### config.mk
export PLATFORM = asap7
export DESIGN_NAME = heater_temp_monitor
export DESIGN_NICKNAME = d
export VERILOG_FILES = /design/src/rtl/heater_temp_monitor.sv
export SDC_FILE = /design/constraint.sdc
export NUM_CORES = 1
export LEC_CHECK = 0
export BUFFER_PORTS_ARGS = -buffer_cell BUFx2_ASAP7_75t_R
export CAP_MARGIN = 25
export CELL_PAD_IN_SITES_DETAIL_PLACEMENT = 1
export CELL_PAD_IN_SITES_GLOBAL_PLACEMENT = 1
export CORE_ASPECT_RATIO = 1.25
export CORE_MARGIN = 1
export CORE_UTILIZATION = 51
export CORNER = TC
export DETAILED_ROUTE_END_ITERATION = 6
export PLACE_DENSITY_LB_ADDON = 0.05
export REMOVE_ABC_BUFFERS = 1
export SLEW_MARGIN = 40
export SYNTH_ARGS = -nofsm -noshare
export SYNTH_HDL_FRONTEND = slang
export SYNTH_SLANG_ARGS = --single-unit
### constraint.sdc
# times in ps, capacitances in fF
create_clock -name clk -period 550 [get_ports clk]
set_input_delay 27.5 -clock clk [delete_from_list [all_inputs] [get_ports clk]]
set_output_delay 27.5 -clock clk [all_outputs]
set_load 5 [all_outputs]
### src/rtl/heater_temp_monitor.sv
// heater_temp_monitor
//   Upstream stage of the heater. Block-averages raw temperature samples,
//   drives the heater on/off request with hysteresis, and latches a fault on
//   over-temperature persistence or a sensor timeout.
// Ports
//   clk          in   rising-edge clock
//   reset        in   asynchronous active-high reset
//   sample_valid in   raw sample strobe, one sample per high cycle
//   sample_data  in   raw temperature code (DATA_W)
//   err_clear    in   single-cycle fault clear request
//   temp_avg     out  last completed average (DATA_W)
//   temp_valid   out  1-cycle pulse, temp_avg updated this cycle
//   heat_req     out  heater on request (forced low while error)
//   error        out  latched fault
//   error_code   out  01 over-temp, 10 sensor timeout, 00 none
module heater_temp_monitor #(
  parameter int unsigned DATA_W   = 12,
  parameter int unsigned AVG_LOG2 = 3,
  parameter int unsigned SETPOINT = 2000,
  parameter int unsigned HYST     = 20,
  parameter int unsigned TRIP     = 2500,
  parameter int unsigned TRIP_CNT = 3,
  parameter int unsigned TIMEOUT  = 1000
) (
  input  logic              clk,
  input  logic              reset,
  input  logic              sample_valid,
  input  logic [DATA_W-1:0] sample_data,
  input  logic              err_clear,
  output logic [DATA_W-1:0] temp_avg,
  output logic              temp_valid,
  output logic              heat_req,
  output logic              error,
  output logic [1:0]        error_code
);

  localparam int unsigned ACC_W = DATA_W + AVG_LOG2;
  localparam int unsigned CNT_W = (AVG_LOG2 > 0) ? AVG_LOG2 : 1;
  localparam int unsigned PER_W = $clog2(TRIP_CNT + 1);
  localparam int unsigned WD_W  = $clog2(TIMEOUT + 1);

  localparam logic [CNT_W-1:0]  CNT_LAST = CNT_W'((2 ** AVG_LOG2) - 1);
  localparam logic [DATA_W-1:0] LO_TH    = DATA_W'(SETPOINT - HYST);
  localparam logic [DATA_W-1:0] HI_TH    = DATA_W'(SETPOINT + HYST);
  localparam logic [DATA_W-1:0] TRIP_TH  = DATA_W'(TRIP);
  localparam logic [PER_W-1:0]  PER_MAX  = PER_W'(TRIP_CNT);
  localparam logic [WD_W-1:0]   WD_MAX   = WD_W'(TIMEOUT);

  typedef enum logic [1:0] {
    ERR_NONE    = 2'b00,
    ERR_OVER    = 2'b01,
    ERR_TIMEOUT = 2'b10
  } err_code_e;

  logic [ACC_W-1:0]  acc_q, acc_d, acc_sum;
  logic [CNT_W-1:0]  cnt_q, cnt_d;
  logic [DATA_W-1:0] avg_q, avg_d;
  logic              tvalid_q, tvalid_d;
  logic              heat_q, heat_d;
  logic [PER_W-1:0]  persist_q, persist_d, persist_nxt;
  logic [WD_W-1:0]   wdog_q, wdog_d, wdog_nxt;
  logic              error_q, error_d;
  err_code_e         code_q, code_d;
  logic              over_evt, to_evt;

  always_comb begin
    acc_sum  = acc_q + ACC_W'(sample_data);
    acc_d    = acc_q;
    cnt_d    = cnt_q;
    avg_d    = avg_q;
    tvalid_d = 1'b0;
    if (sample_valid) begin
      if (cnt_q == CNT_LAST) begin
        avg_d    = DATA_W'(acc_sum >> AVG_LOG2);
        acc_d    = '0;
        cnt_d    = '0;
        tvalid_d = 1'b1;
      end else begin
        acc_d = acc_sum;
        cnt_d = cnt_q + CNT_W'(1);
      end
    end
  end

  // Hysteresis and persistence act on the registered average during its
  // temp_valid cycle, so both see exactly the value presented on temp_avg.
  always_comb begin
    heat_d      = heat_q;
    persist_nxt = persist_q;
    over_evt    = 1'b0;
    if (tvalid_q) begin
      if (avg_q < LO_TH) begin
        heat_d = 1'b1;
      end else if (avg_q >= HI_TH) begin
        heat_d = 1'b0;
      end
      if (avg_q > TRIP_TH) begin
        if (persist_q < PER_MAX) begin
          persist_nxt = persist_q + PER_W'(1);
          over_evt    = (persist_q == PER_MAX - PER_W'(1));
        end
      end else begin
        persist_nxt = '0;
      end
    end
  end

  always_comb begin
    wdog_nxt = wdog_q;
    to_evt   = 1'b0;
    if (sample_valid) begin
      wdog_nxt = '0;
    end else if (wdog_q < WD_MAX) begin
      wdog_nxt = wdog_q + WD_W'(1);
      to_evt   = (wdog_q == WD_MAX - WD_W'(1));
    end
  end

  // A fault event overrides a simultaneous clear; the clear still lets the
  // new cause replace the latched one.
  always_comb begin
    error_d   = error_q;
    code_d    = code_q;
    persist_d = persist_nxt;
    wdog_d    = wdog_nxt;
    if (over_evt || to_evt) begin
      error_d = 1'b1;
      if (!error_q || err_clear) begin
        code_d = over_evt ? ERR_OVER : ERR_TIMEOUT;
      end
    end else if (err_clear && error_q) begin
      error_d   = 1'b0;
      code_d    = ERR_NONE;
      persist_d = '0;
      wdog_d    = '0;
    end
  end

  always_ff @(posedge clk or posedge reset) begin
    if (reset) begin
      acc_q     <= '0;
      cnt_q     <= '0;
      avg_q     <= '0;
      tvalid_q  <= 1'b0;
      heat_q    <= 1'b0;
      persist_q <= '0;
      wdog_q    <= '0;
      error_q   <= 1'b0;
      code_q    <= ERR_NONE;
    end else begin
      acc_q     <= acc_d;
      cnt_q     <= cnt_d;
      avg_q     <= avg_d;
      tvalid_q  <= tvalid_d;
      heat_q    <= heat_d;
      persist_q <= persist_d;
      wdog_q    <= wdog_d;
      error_q   <= error_d;
      code_q    <= code_d;
    end
  end

  assign temp_avg   = avg_q;
  assign temp_valid = tvalid_q;
  assign heat_req   = heat_q & ~error_q;
  assign error      = error_q;
  assign error_code = code_q;

endmodule

# Yosys cells after proc, flatten, opt, wreduce, memory -nomap -nowiden
# Cells that the tools add are included.
totals:
  regBits: 47
  inputBits: 16
  word_cells: 59
classes:
  addsub: 4
  magnitude_cmp: 5
  n_eq_ne: 4
  muxes: 26
  n_bitwise: 2
  reduce_logical: 9
ops:
  columns: ["cell", "n"]
  rows:
  - ["10-bit two-way mux", 4]
  - ["2-bit two-way mux", 9]
  - ["15-bit by 12-bit adder with 15-bit output", 1]
  - ["15-bit two-way mux", 1]
  - ["12-bit by 11-bit greater-or-equal comparator with 1-bit output, second input constant", 1]
  - ["12-bit greater-than comparator, second input constant", 1]
  - ["12-bit by 11-bit < comparator with 1-bit output, second input constant", 1]
  - ["1-bit two-way mux", 11]
  - ["10-bit by 1-bit adder with 10-bit output, second input constant", 1]
  - ["10-bit == test, second input constant", 1]
  - ["10-bit < comparator, second input constant", 1]
  - ["2-bit AND reduction", 3]
  - ["2-bit nonzero test", 2]
  - ["3-bit by 1-bit adder with 3-bit output, second input constant", 1]
  - ["3-bit == test, second input constant", 1]
  - ["3-bit two-way mux", 1]
  - ["2-bit by 1-bit adder with 2-bit output, second input constant", 1]
  - ["2-bit == test, second input constant", 1]
  - ["1-bit logical OR", 2]
  - ["2-bit < comparator, second input constant", 1]
  - ["2-bit by 1-bit != test with 1-bit output, second input constant", 1]
  - ["1-bit AND", 1]
  - ["1-bit logical AND", 1]
  - ["1-bit logical NOT", 1]
  - ["1-bit NOT", 1]

# Logic depth before layout (Yosys ltp)
# Gate-level depths: netlist of run 1.
depth:
  depth_word: 7
  depth_mapped: 10
  mapped_depth_nobuf: 9

# Worst setup path after synthesis of run 1
# Ideal clock, no wire load.
synth_path:
  kind: "register to register"
  from: "register acc_q[0]"
  to: "register avg_q[9] (netlist: temp_avg[9])"
  setup_time_ps: 8.5
  t_arrival_ps: 317.8
  path_slack_ps: 223.6
  path_stages_with_launch: 10
  path_buffers: 0
  synth_period_minus_slack_ps: 326.4
  path_cell_list: "DFFASRHQNx1 -> INVx1 -> AND2x2 -> FAx1 -> INVx1 -> OA211x2 -> OA31x2 -> OA211x2 -> OR4x1 -> OA211x2"
synth_between:
  elab_chain_len: 1
synth_lines:
  columns: ["item", "line", "text"]
  rows:
  - ["from (decl)", "55", "logic [ACC_W-1:0] acc_q, acc_d, acc_sum;"]
  - ["from (signal assigned)", "141", "acc_q <= '0;"]
  - ["from (signal assigned)", "151", "acc_q <= acc_d;"]
  - ["15-bit by 12-bit adder with 15-bit output", "67", "acc_sum = acc_q + ACC_W'(sample_data);"]
  - ["to (signal assigned)", "153", "avg_q <= avg_d;"]
  - ["to (decl)", "57", "logic [DATA_W-1:0] avg_q, avg_d;"]
# Every way passes these cells.
# A chain may end at the register's enable or synchronous reset.

# Worst setup path after layout of run 1
# Same ends and word-level chain as after synthesis.

==> flow_summary.json, run 1 <==
{
  "clk_pin_slew_ps": 29,
  "cp_cell_sequence": "INVx1 > AND2x2 > FAx1 > INVx1 > OA211x2 > OA31x2 > OA211x2 > OR4x1 > OA211x2",
  "finalMaxSlewViolations": 0,
  "crit_fanout": 4,
  "port_buffers": 32,
  "viasPerCell": 6.834,
  "dieArea_sq_um": 139.4,
  "p_int_w": 0.0003302,
  "clkSinkCount": 47,
  "power.density_mw_per_mm2": 10560,
  "dr.pass1.iters": 3,
  "p_leak_nw": 36.62,
  "die-height_microns": 12.95,
  "min_period_ps": 340.8,
  "clock.fmax_mhz": 2934,
  "htree_num_levels": 2,
  "placed_cell_area_sq_um": 54.89,
  "p_seq_share_pct": 30.4,
  "cp_slowest_cell": "DFFASRHQNx1",
  "drv_cap": 0,
  "postSynthCellCount": 349,
  "final_cell_mix": "DFFASRHQNx1, TIEHIx1, INVx1",
  "seq_area_sq_um": 17.82,
  "die_w_microns": 10.76,
  "wl_per_cell_microns": 2.020,
  "syn_to_final_growth_pct": 14.23,
  "hold_class": "primary input to flop",
  "cts_buffers": 5,
  "ant_nets": 0,
  "worstSetupStartpointType": "flop",
  "coreArea_sq_um": 93.90,
  "p_total_w": 0.0005908,
  "status": "finished clean",
  "clk_latency_ps": 60,
  "place_hpwl_microns": 811,
  "tightest_slew_ps": 154.2,
  "cts_setup_buffers": 0,
  "finalHoldViolCount": 0,
  "first_global_vias": 3397,
  "critPathMaxStageDelay_ps": 63,
  "nets": 447,
  "diodes": 0,
  "wl_microns": 1032,
  "async_flop_share_pct": 100.0,
  "grt_overflow": 0,
  "final_design_area_no_fill_sq_um": 55.93,
  "ys_seq_area_share_pct": 36.39,
  "ios": 33,
  "crit_top_cell": "OA211x2",
  "arrival_ps": 398,
  "tns_ps": 0,
  "grt_pass1_wl_microns": 1638,
  "cts_root_buf": "BUFx4",
  "grt_max_degree": 48,
  "rsz0062_at_grt": "false",
  "gp_congestion": 0.5141,
  "slew_headroom_pct": 51.80,
  "finClkSkew_ps": 4.392,
  "dr.first_iter.drc_count": 59,
  "start_util_pct": 52.14,
  "syn_avg_cell_area_sq_um": 0.1403,
  "swShare_pct": 44.11,
  "grt_use_total_pct": 9.407,
  "fp-row-count": 40,
  "ys.flop_type": "DFFASRHQNx1",
  "clkPwrFrac_pct": 10.5,
  "vias": 3492,
  "clock_path_buffers": 2,
  "fin_crit_sh_pct": 61.97,
  "peakVddDrop_mv": 2.787,
  "multi_input_area_sq_um": 28.18,
  "ys_warn_count": 1,
  "synth_cell_type_count": 43,
  "worstSetupEndpointType": "flop",
  "ys_ff_latch": 47,
  "critPathRequiredTime_ps": 607,
  "ctsResizeCount": 0,
  "p_sw_w": 0.0002606,
  "power_frac_comb_pct": 59.1,
  "synthesis.area_sq_um": 48.96,
  "layout-drive-gt1-share_pct": 35.03,
  "drcViolationCount": 0,
  "cts_tree": "built",
  "fillCellCount": 710,
  "crit_type": "flop to flop",
  "fin_util_pct": 59.57,
  "setup_viol": 0
}
## kinds of logic (layout without fill, tap and decap cells)
family,Yosys count,after routing,synth area share [%]
simple gates,123,123,23.26
compound gates,98,98,25.16
buf+inv,52,88,5.956
flops,47,47,36.39
xor+xnor,25,25,8.189
fa+ha+maj,3,3,0.9529
other cells,1,47,0.08934
## worst paths after layout
check	from	endpoint	cells past startpoint	slack, ps
worst max-delay path	acc_q[0]	temp_avg[9]	9	209
worst min-delay path	sample_data[0]	acc_q[0]	3	4
worst max register to register	acc_q[0]	temp_avg[9]	9	209
worst min register to register	acc_q[1]	acc_q[1]	1	60
max in group asynchronous	reset	wdog_q[1]	3	499
min in group asynchronous	reset	persist_q[1]	3	8
## cell type report
class / instances / share of cell area, %
Clock inverter: 2 / 0.3128
Inverter: 46 / 3.884
Clock buffer: 6 / 1.277
Multi-Input combinational cell: 249 / 50.39
Timing Repair Buffer: 34 / 4.432
Tie cell: 47 / 3.676
Sequential cell: 47 / 31.86
Tap cell: 80 / 4.171
## power groups by stage
stage	combinational, W	sequential, W	clock (W)
finish	0.000349	0.000180	0.0000619
global route	0.000366	0.000183	0.0000651
CTS	0.000350	0.000180	0.0000618
detailed placement	0.000349	0.000183	0
global placement	0.000346	0.000182	0
floorplan	0.000295	0.000175	0
## worst max-delay path, delay by kind of cell, from the launching register on
kind	cells	cell delay, ps
compound gates	4	149
fa+ha+maj	1	28
flops	1	63
simple gates	2	61
buf+inv	2	36
## timing repair
item / 4_1_cts / 5_1_grt
setup endpoints to repair: 0 / 0
endpoints found under the hold margin: 15 / 0
hold buffers: 2 / 0
## layer usage
metal,routed length [microns],vias up,part of all wire (%),track usage (%)
M1,-,1329,-,-
M2,364,2031,35,18.50
M3,595,108,58,22.29
M4,47,24,4.6,2.136
M5,24,0,2.3,2.356
M6,0,0,0,0
M7,0,-,0,0
## cell usage after synthesis (2+ instances only)
library cell  number  area, sq um
AND2x2            35        3.062
AND3x1            14        1.225
AND4x1             2       0.2041
AND4x2             2       0.2333
AO211x2            2       0.4666
AO21x1            27        2.362
AO221x1            3       0.4374
AO22x1             7       0.9185
AO31x2             2       0.4666
AO32x1             3       0.3499
AOI211x1           6        1.050
AOI21x1            5       0.5832
AOI221x1           2       0.4082
AOI22x1            2       0.2916
BUFx2              3       0.2187
BUFx6f             2       0.2916
DFFASRHQNx1       47        17.82
INVx1             43        1.881
MAJx2              2       0.2624
NAND2x1           10       0.8748
NAND3x1            3       0.4811
NOR2x1            14        1.225
NOR3x1             2       0.3208
OA211x2           12        1.400
OA21x2             9       0.9185
OA31x2             3       0.6561
OAI21x1           10        1.166
OAI22x1            3       0.4374
OR2x2             10       0.8748
OR3x1             23        2.012
OR4x1              6       0.6124
XNOR2x2           20        3.208
XOR2x2             5       0.8019
## metrics by stage
| step | std cells | setup WS, ps | hold slack, ps |
|---|---|---|---|
| 6_report | 511 | 209.2 | 4.381 |
| 3_3_place_gp | 501 | 210.8 | 58.94 |
| 2_1_floorplan | 389 | 223.5 | 22.62 |
| 5_1_grt | 511 | 198.1 | 3.944 |
| 4_1_cts | 511 | 209.1 | 4.175 |
| 3_5_place_dp | 501 | 203.9 | 60.58 |
## registers in the layout, summed over array words and instances (netlist names)
| register | cells |
|---|---|
| acc_q | 15 |
| temp_avg | 12 |
| wdog_q | 10 |
| cnt_q | 3 |
| error_code | 2 |
| persist_q | 2 |
| error | 1 |
| heat_q | 1 |
| temp_valid | 1 |
(Power assumes the default switching activity.)
==> run 2, diff against run 1 <==
Settings changed: CORE_UTILIZATION 51 to 49.
Clock period 550 ps to 350 ps, I/O delays scaled along.
==> flow_summary.json, run 2 (same netlist as run 1, synthesis figures left out) <==
{
  "arrival_ps": 398,
  "clock.fmax_mhz": 2915,
  "hold_class": "primary input to flop",
  "gp_congestion": 0.5416,
  "critPathRequiredTime_ps": 405,
  "drv_cap": 0,
  "vias": 3473,
  "grt_max_degree": 48,
  "worstSetupStartpointType": "flop",
  "crit_fanout": 4,
  "layout-drive-gt1-share_pct": 36.36,
  "tns_ps": 0,
  "viasPerCell": 6.653,
  "dp.cells": 507,
  "cts_root_buf": "BUFx4",
  "peakVddDrop_mv": 4.563,
  "fin_ws_ps": 7.004,
  "hold_start": "err_clear",
  "dieArea_sq_um": 144.1,
  "crit_type": "flop to flop",
  "slew_headroom_pct": 55.07,
  "p_leak_nw": 37.72,
  "worstSetupEndpointType": "flop",
  "min_period_ps": 343.0,
  "critical-path-top-delay-family": "compound AO/OA/AOI/OAI gates",
  "largest_reg_flops": 15,
  "die-height_microns": 13.18,
  "grt_overflow": 0,
  "drcViolationCount": 0,
  "ant_nets": 0,
  "pre_cts_ws_ps": 10.80,
  "die_w_microns": 10.94,
  "coreArea_sq_um": 98.63,
  "power.density_mw_per_mm2": 16370,
  "dr_wl_m3_microns": 595,
  "cts_tree": "built",
  "diodes": 0,
  "syn_to_final_growth_pct": 15.84,
  "place_hpwl_microns": 795.1,
  "tightest_slew_ps": 143.8,
  "final_cell_mix": "DFFASRHQNx1, TIEHIx1, INVx1",
  "finClkSkew_ps": 5.394,
  "clkSinkCount": 47,
  "fin_crit_sh_pct": 98.00,
  "wl_per_cell_microns": 1.966,
  "finalNonFillerCells": 522,
  "dr.pass1.iters": 2,
  "critPathMaxStageDelay_ps": 62,
  "cp_cell_sequence": "INVx1 > AND2x2 > FAx1 > INVx1 > OA211x2 > OA31x2 > OA211x2 > OR4x1 > OA211x2",
  "start_util_pct": 49.64,
  "clock_path_buffers": 2,
  "finalMaxSlewViolations": 0,
  "nets": 456,
  "cts_buffers": 5,
  "dr.first_iter.drc_count": 68,
  "top_register": "acc_q",
  "fp-row-count": 41,
  "timing.rr.start": "acc_q[0]",
  "ios": 33,
  "finalHoldViolCount": 0,
  "wl_m4_microns": 54,
  "grt_use_total_pct": 8.967,
  "clk_latency_ps": 60,
  "wl_microns": 1026,
  "port_buffers": 32,
  "crit_buf_inv": 2,
  "htree_num_levels": 2,
  "crit_top_cell": "OA211x2",
  "wl_m2_microns": 341,
  "setup_viol": 0,
  "clk_pin_slew_ps": 29,
  "grt_pass1_wl_microns": 1686,
  "first_global_vias": 3535,
  "status": "finished clean",
  "setup.worst_path.start": "acc_q[0]",
  "cp_slowest_cell": "DFFASRHQNx1"
}
-- run 2: worst register-to-register path: cells and delay by family, from the launching register on --
family | cells | stage delay [ps]
compound gates | 4 | 150
simple gates | 2 | 64
flops | 1 | 62
buf+inv | 2 | 36
fa+ha+maj | 1 | 28
-- run 2: area by class of cell --
class / count / area [sq um]
fill: 735 / 41.92
multi-input combinational: 249 / 28.18
sequential: 47 / 17.82
timing repair buffer: 43 / 3.208
tap: 82 / 2.391
inverter: 46 / 2.172
tie: 47 / 2.056
clock buffer: 6 / 0.7144
clock inverter: 2 / 0.1750
-- run 2: repair_timing --
action | 4_1_cts | 5_1_grt
hold buffers | 6 | 0
endpoints found under the setup margin | 0 | 1
setup buffers | 0 | 1
gates resized for setup | 0 | 0
endpoints found under the hold margin | 53 | 0
-- run 2: stage by stage --
step	area (sq um)	hold WS (ps)	total power [W]	util, %
final	56.72	2.462	0.0009286	57.50
after global routing	56.72	1.208	0.0009660	57.50
after CTS	56.63	1.192	0.0009311	57.41
after detailed placement	55.30	54.12	0.0008347	56.07
after global placement	55.29	53.03	0.0008285	56.05
after floorplan	50.20	12.62	0.0007386	-
-- run 2: path summary, 6_finish.rpt --
| check | endpoint | slack (ps) | cells past startpoint |
|---|---|---|---|
| worst min-delay path | error | 2 | 4 |
| max in group asynchronous | wdog_q[8] | 311 | 3 |
| min in group asynchronous | persist_q[1] | 3 | 3 |
| worst max register to register | temp_avg[9] | 7 | 9 |
| worst min register to register | acc_q[1] | 59 | 1 |
| worst max-delay path | temp_avg[9] | 7 | 9 |
-- run 2: power by group --
part	total (W)	switching (W)	internal (W)
Clock	0.0000964	0.0000554	0.0000410
Sequential	0.000284	0.0000666	0.000217
Combinational	0.000549	0.000285	0.000264
-- run 2: routing by layer --
metal / global-route usage (%) / vias up / share of wire, %
M1: - / 1347 / -
M4: 1.580 / 32 / 5.3
M5: 2.742 / 0 / 3.3
M2: 17.14 / 1967 / 33
M6: 0 / 0 / 0
M7: 0 / - / 0
M3: 21.52 / 127 / 58
==> run 3, diff against run 2 <==
==> constraint.sdc (replaced) <==
# times in ps, capacitances in fF
create_clock -name clk -period 320 [get_ports clk]
set_input_delay 16 -clock clk [delete_from_list [all_inputs] [get_ports clk]]
set_output_delay 16 -clock clk [all_outputs]
set_load 10 [all_outputs]
==> flow_summary.json, run 3 (same netlist as run 1, synthesis figures left out) <==
{
  "ios": 33,
  "diodes": 0,
  "drv_cap": 0,
  "fin_ws_ps": -12.79,
  "crit_buf_inv": 2,
  "first_global_vias": 3562,
  "crit_cells": 9,
  "worstSetupStartpointType": "flop",
  "rsz0062_at_grt": "true",
  "drcViolationCount": 0,
  "grt_pass1_wl_microns": 1692,
  "dp.cells": 520,
  "htree_num_levels": 2,
  "cts_buffers": 5,
  "placed_cell_area_sq_um": 56.44,
  "cp_slowest_cell": "DFFASRHQNx1",
  "ant_nets": 0,
  "nets": 473,
  "vias": 3516,
  "critPathRequiredTime_ps": 375,
  "grt_max_degree": 48,
  "rrSetupSlack_ps": -13,
  "clock.fmax_mhz": 3005,
  "violations": "negative setup slack",
  "grt_use_total_pct": 9.109,
  "die_w_microns": 10.94,
  "dr.first_iter.drc_count": 80,
  "arrival_ps": 388,
  "hold_path_end": "error",
  "grt_overflow": 0,
  "wl_microns": 1048,
  "start_util_pct": 49.64,
  "status": "finished with violations",
  "setup_viol": 5,
  "timing.rr.start": "acc_q[0]",
  "clk_pin_slew_ps": 29,
  "min_period_ps": 332.8,
  "die-height_microns": 13.18,
  "place_hpwl_microns": 822.5,
  "critical-path-top-delay-family": "compound AO/OA/AOI/OAI gates",
  "critPathMaxStageDelay_ps": 63,
  "finalNonFillerCells": 539,
  "syn_to_final_growth_pct": 18.85,
  "viasPerCell": 6.523,
  "port_buffers": 32,
  "fp-row-count": 41,
  "p_leak_nw": 40.04,
  "crit_type": "flop to flop",
  "top_register": "acc_q",
  "clkSinkCount": 47,
  "finalMaxSlewViolations": 0,
  "final_cell_mix": "DFFASRHQNx1, TIEHIx1, INVx1",
  "cts_root_buf": "BUFx4",
  "dieArea_sq_um": 144.1,
  "dr.pass1.iters": 4,
  "hold_depth": 4,
  "largest_reg_flops": 15,
  "hold_start": "err_clear",
  "power.density_mw_per_mm2": 18800,
  "hold_class": "primary input to flop",
  "worstSetupEndpointType": "flop",
  "wl_per_cell_microns": 1.944,
  "clk_latency_ps": 59,
  "finClkSkew_ps": 4.125,
  "fin_crit_sh_pct": 104.0,
  "slew_headroom_pct": 53.07,
  "tightest_slew_ps": 150.2,
  "crit_top_cell": "OA211x2",
  "clock_path_buffers": 2,
  "cts_tree": "built",
  "cp_cell_sequence": "INVx1 > AND2x2 > FAx1 > INVx1 > OA211x2 > OA31x2 > OA211x2 > OR4x1 > OA211x2",
  "final_design_area_no_fill_sq_um": 58.19,
  "crit_fanout": 4,
  "r2r_cells": 9,
  "fin_util_pct": 58.99,
  "layout-drive-gt1-share_pct": 38.95,
  "gp_congestion": 0.5265,
  "coreArea_sq_um": 98.63,
  "finalHoldViolCount": 0,
  "rr_endpoint": "temp_avg[9]",
  "peakVddDrop_mv": 5.459
}
run 3: layer usage:
| layer | part of all wire, % | wire, microns | track usage [%] | vias up |
|---|---|---|---|---|
| M1 | - | - | - | 1381 |
| M2 | 33 | 348 | 16.29 | 2009 |
| M3 | 60 | 633 | 22.95 | 102 |
| M4 | 3.9 | 41 | 1.608 | 24 |
| M5 | 2.4 | 25 | 2.516 | 0 |
| M6 | 0 | 0 | 0 | 0 |
| M7 | 0 | 0 | 0 | - |
run 3: final cells by class:
class                      instances  area [sq um]
clock inverter                     2        0.1895
fill                             745         40.44
tap                               82         2.391
inverter                          46         2.172
multi-input combinational        249         28.20
clock buffer                       6        0.6853
timing repair buffer              60         4.680
tie                               47         2.056
sequential                        47         17.82
run 3: tightest hold or removal path: stages:
cell     delay [ps]
BUFx2            13
BUFx2            18
OA21x2           22
NAND2x1           8
run 3: stage by stage:
stage / setup WS (ps) / power (W) / TNS (ps) / hold WS (ps)
5_1_grt: -21.57 / 0.001134 / -94.79 / 0.6196
4_1_cts: -12.91 / 0.001095 / -30.74 / 0.6928
2_1_floorplan: -6.465 / 0.0008578 / -8.134 / 11.12
3_3_place_gp: -13.42 / 0.0009762 / -29.93 / 51.40
6_report: -12.79 / 0.001094 / -32.77 / 0.4734
3_5_place_dp: -18.95 / 0.0009857 / -57.28 / 52.31
run 3: worst max-delay path by stage:
stage	end	from
floorplan	temp_avg[9]	acc_q[0]
global placement	temp_avg[9]	acc_q[0]
detailed placement	temp_avg[9]	acc_q[0]
CTS	temp_avg[9]	acc_q[0]
global route	temp_avg[9]	acc_q[0]
finish	temp_avg[9]	acc_q[0]
run 3: report_power, final:
group | internal (W) | switching, W | total [W]
registers | 0.000237 | 0.0000671 | 0.000304
clock network | 0.0000425 | 0.0000609 | 0.000103
logic | 0.000312 | 0.000374 | 0.000686
total | 0.000592 | 0.000502 | 0.00109
run 3: repair_timing:
action | in CTS | in global routing
setup buffers | 3 | 1
setup endpoints to repair | 7 | 9
pin swaps | 8 | 4
hold endpoints to repair | 58 | 3
cloned | 0 | 0
gates resized for setup | 0 | 1
hold buffers | 6 | 1
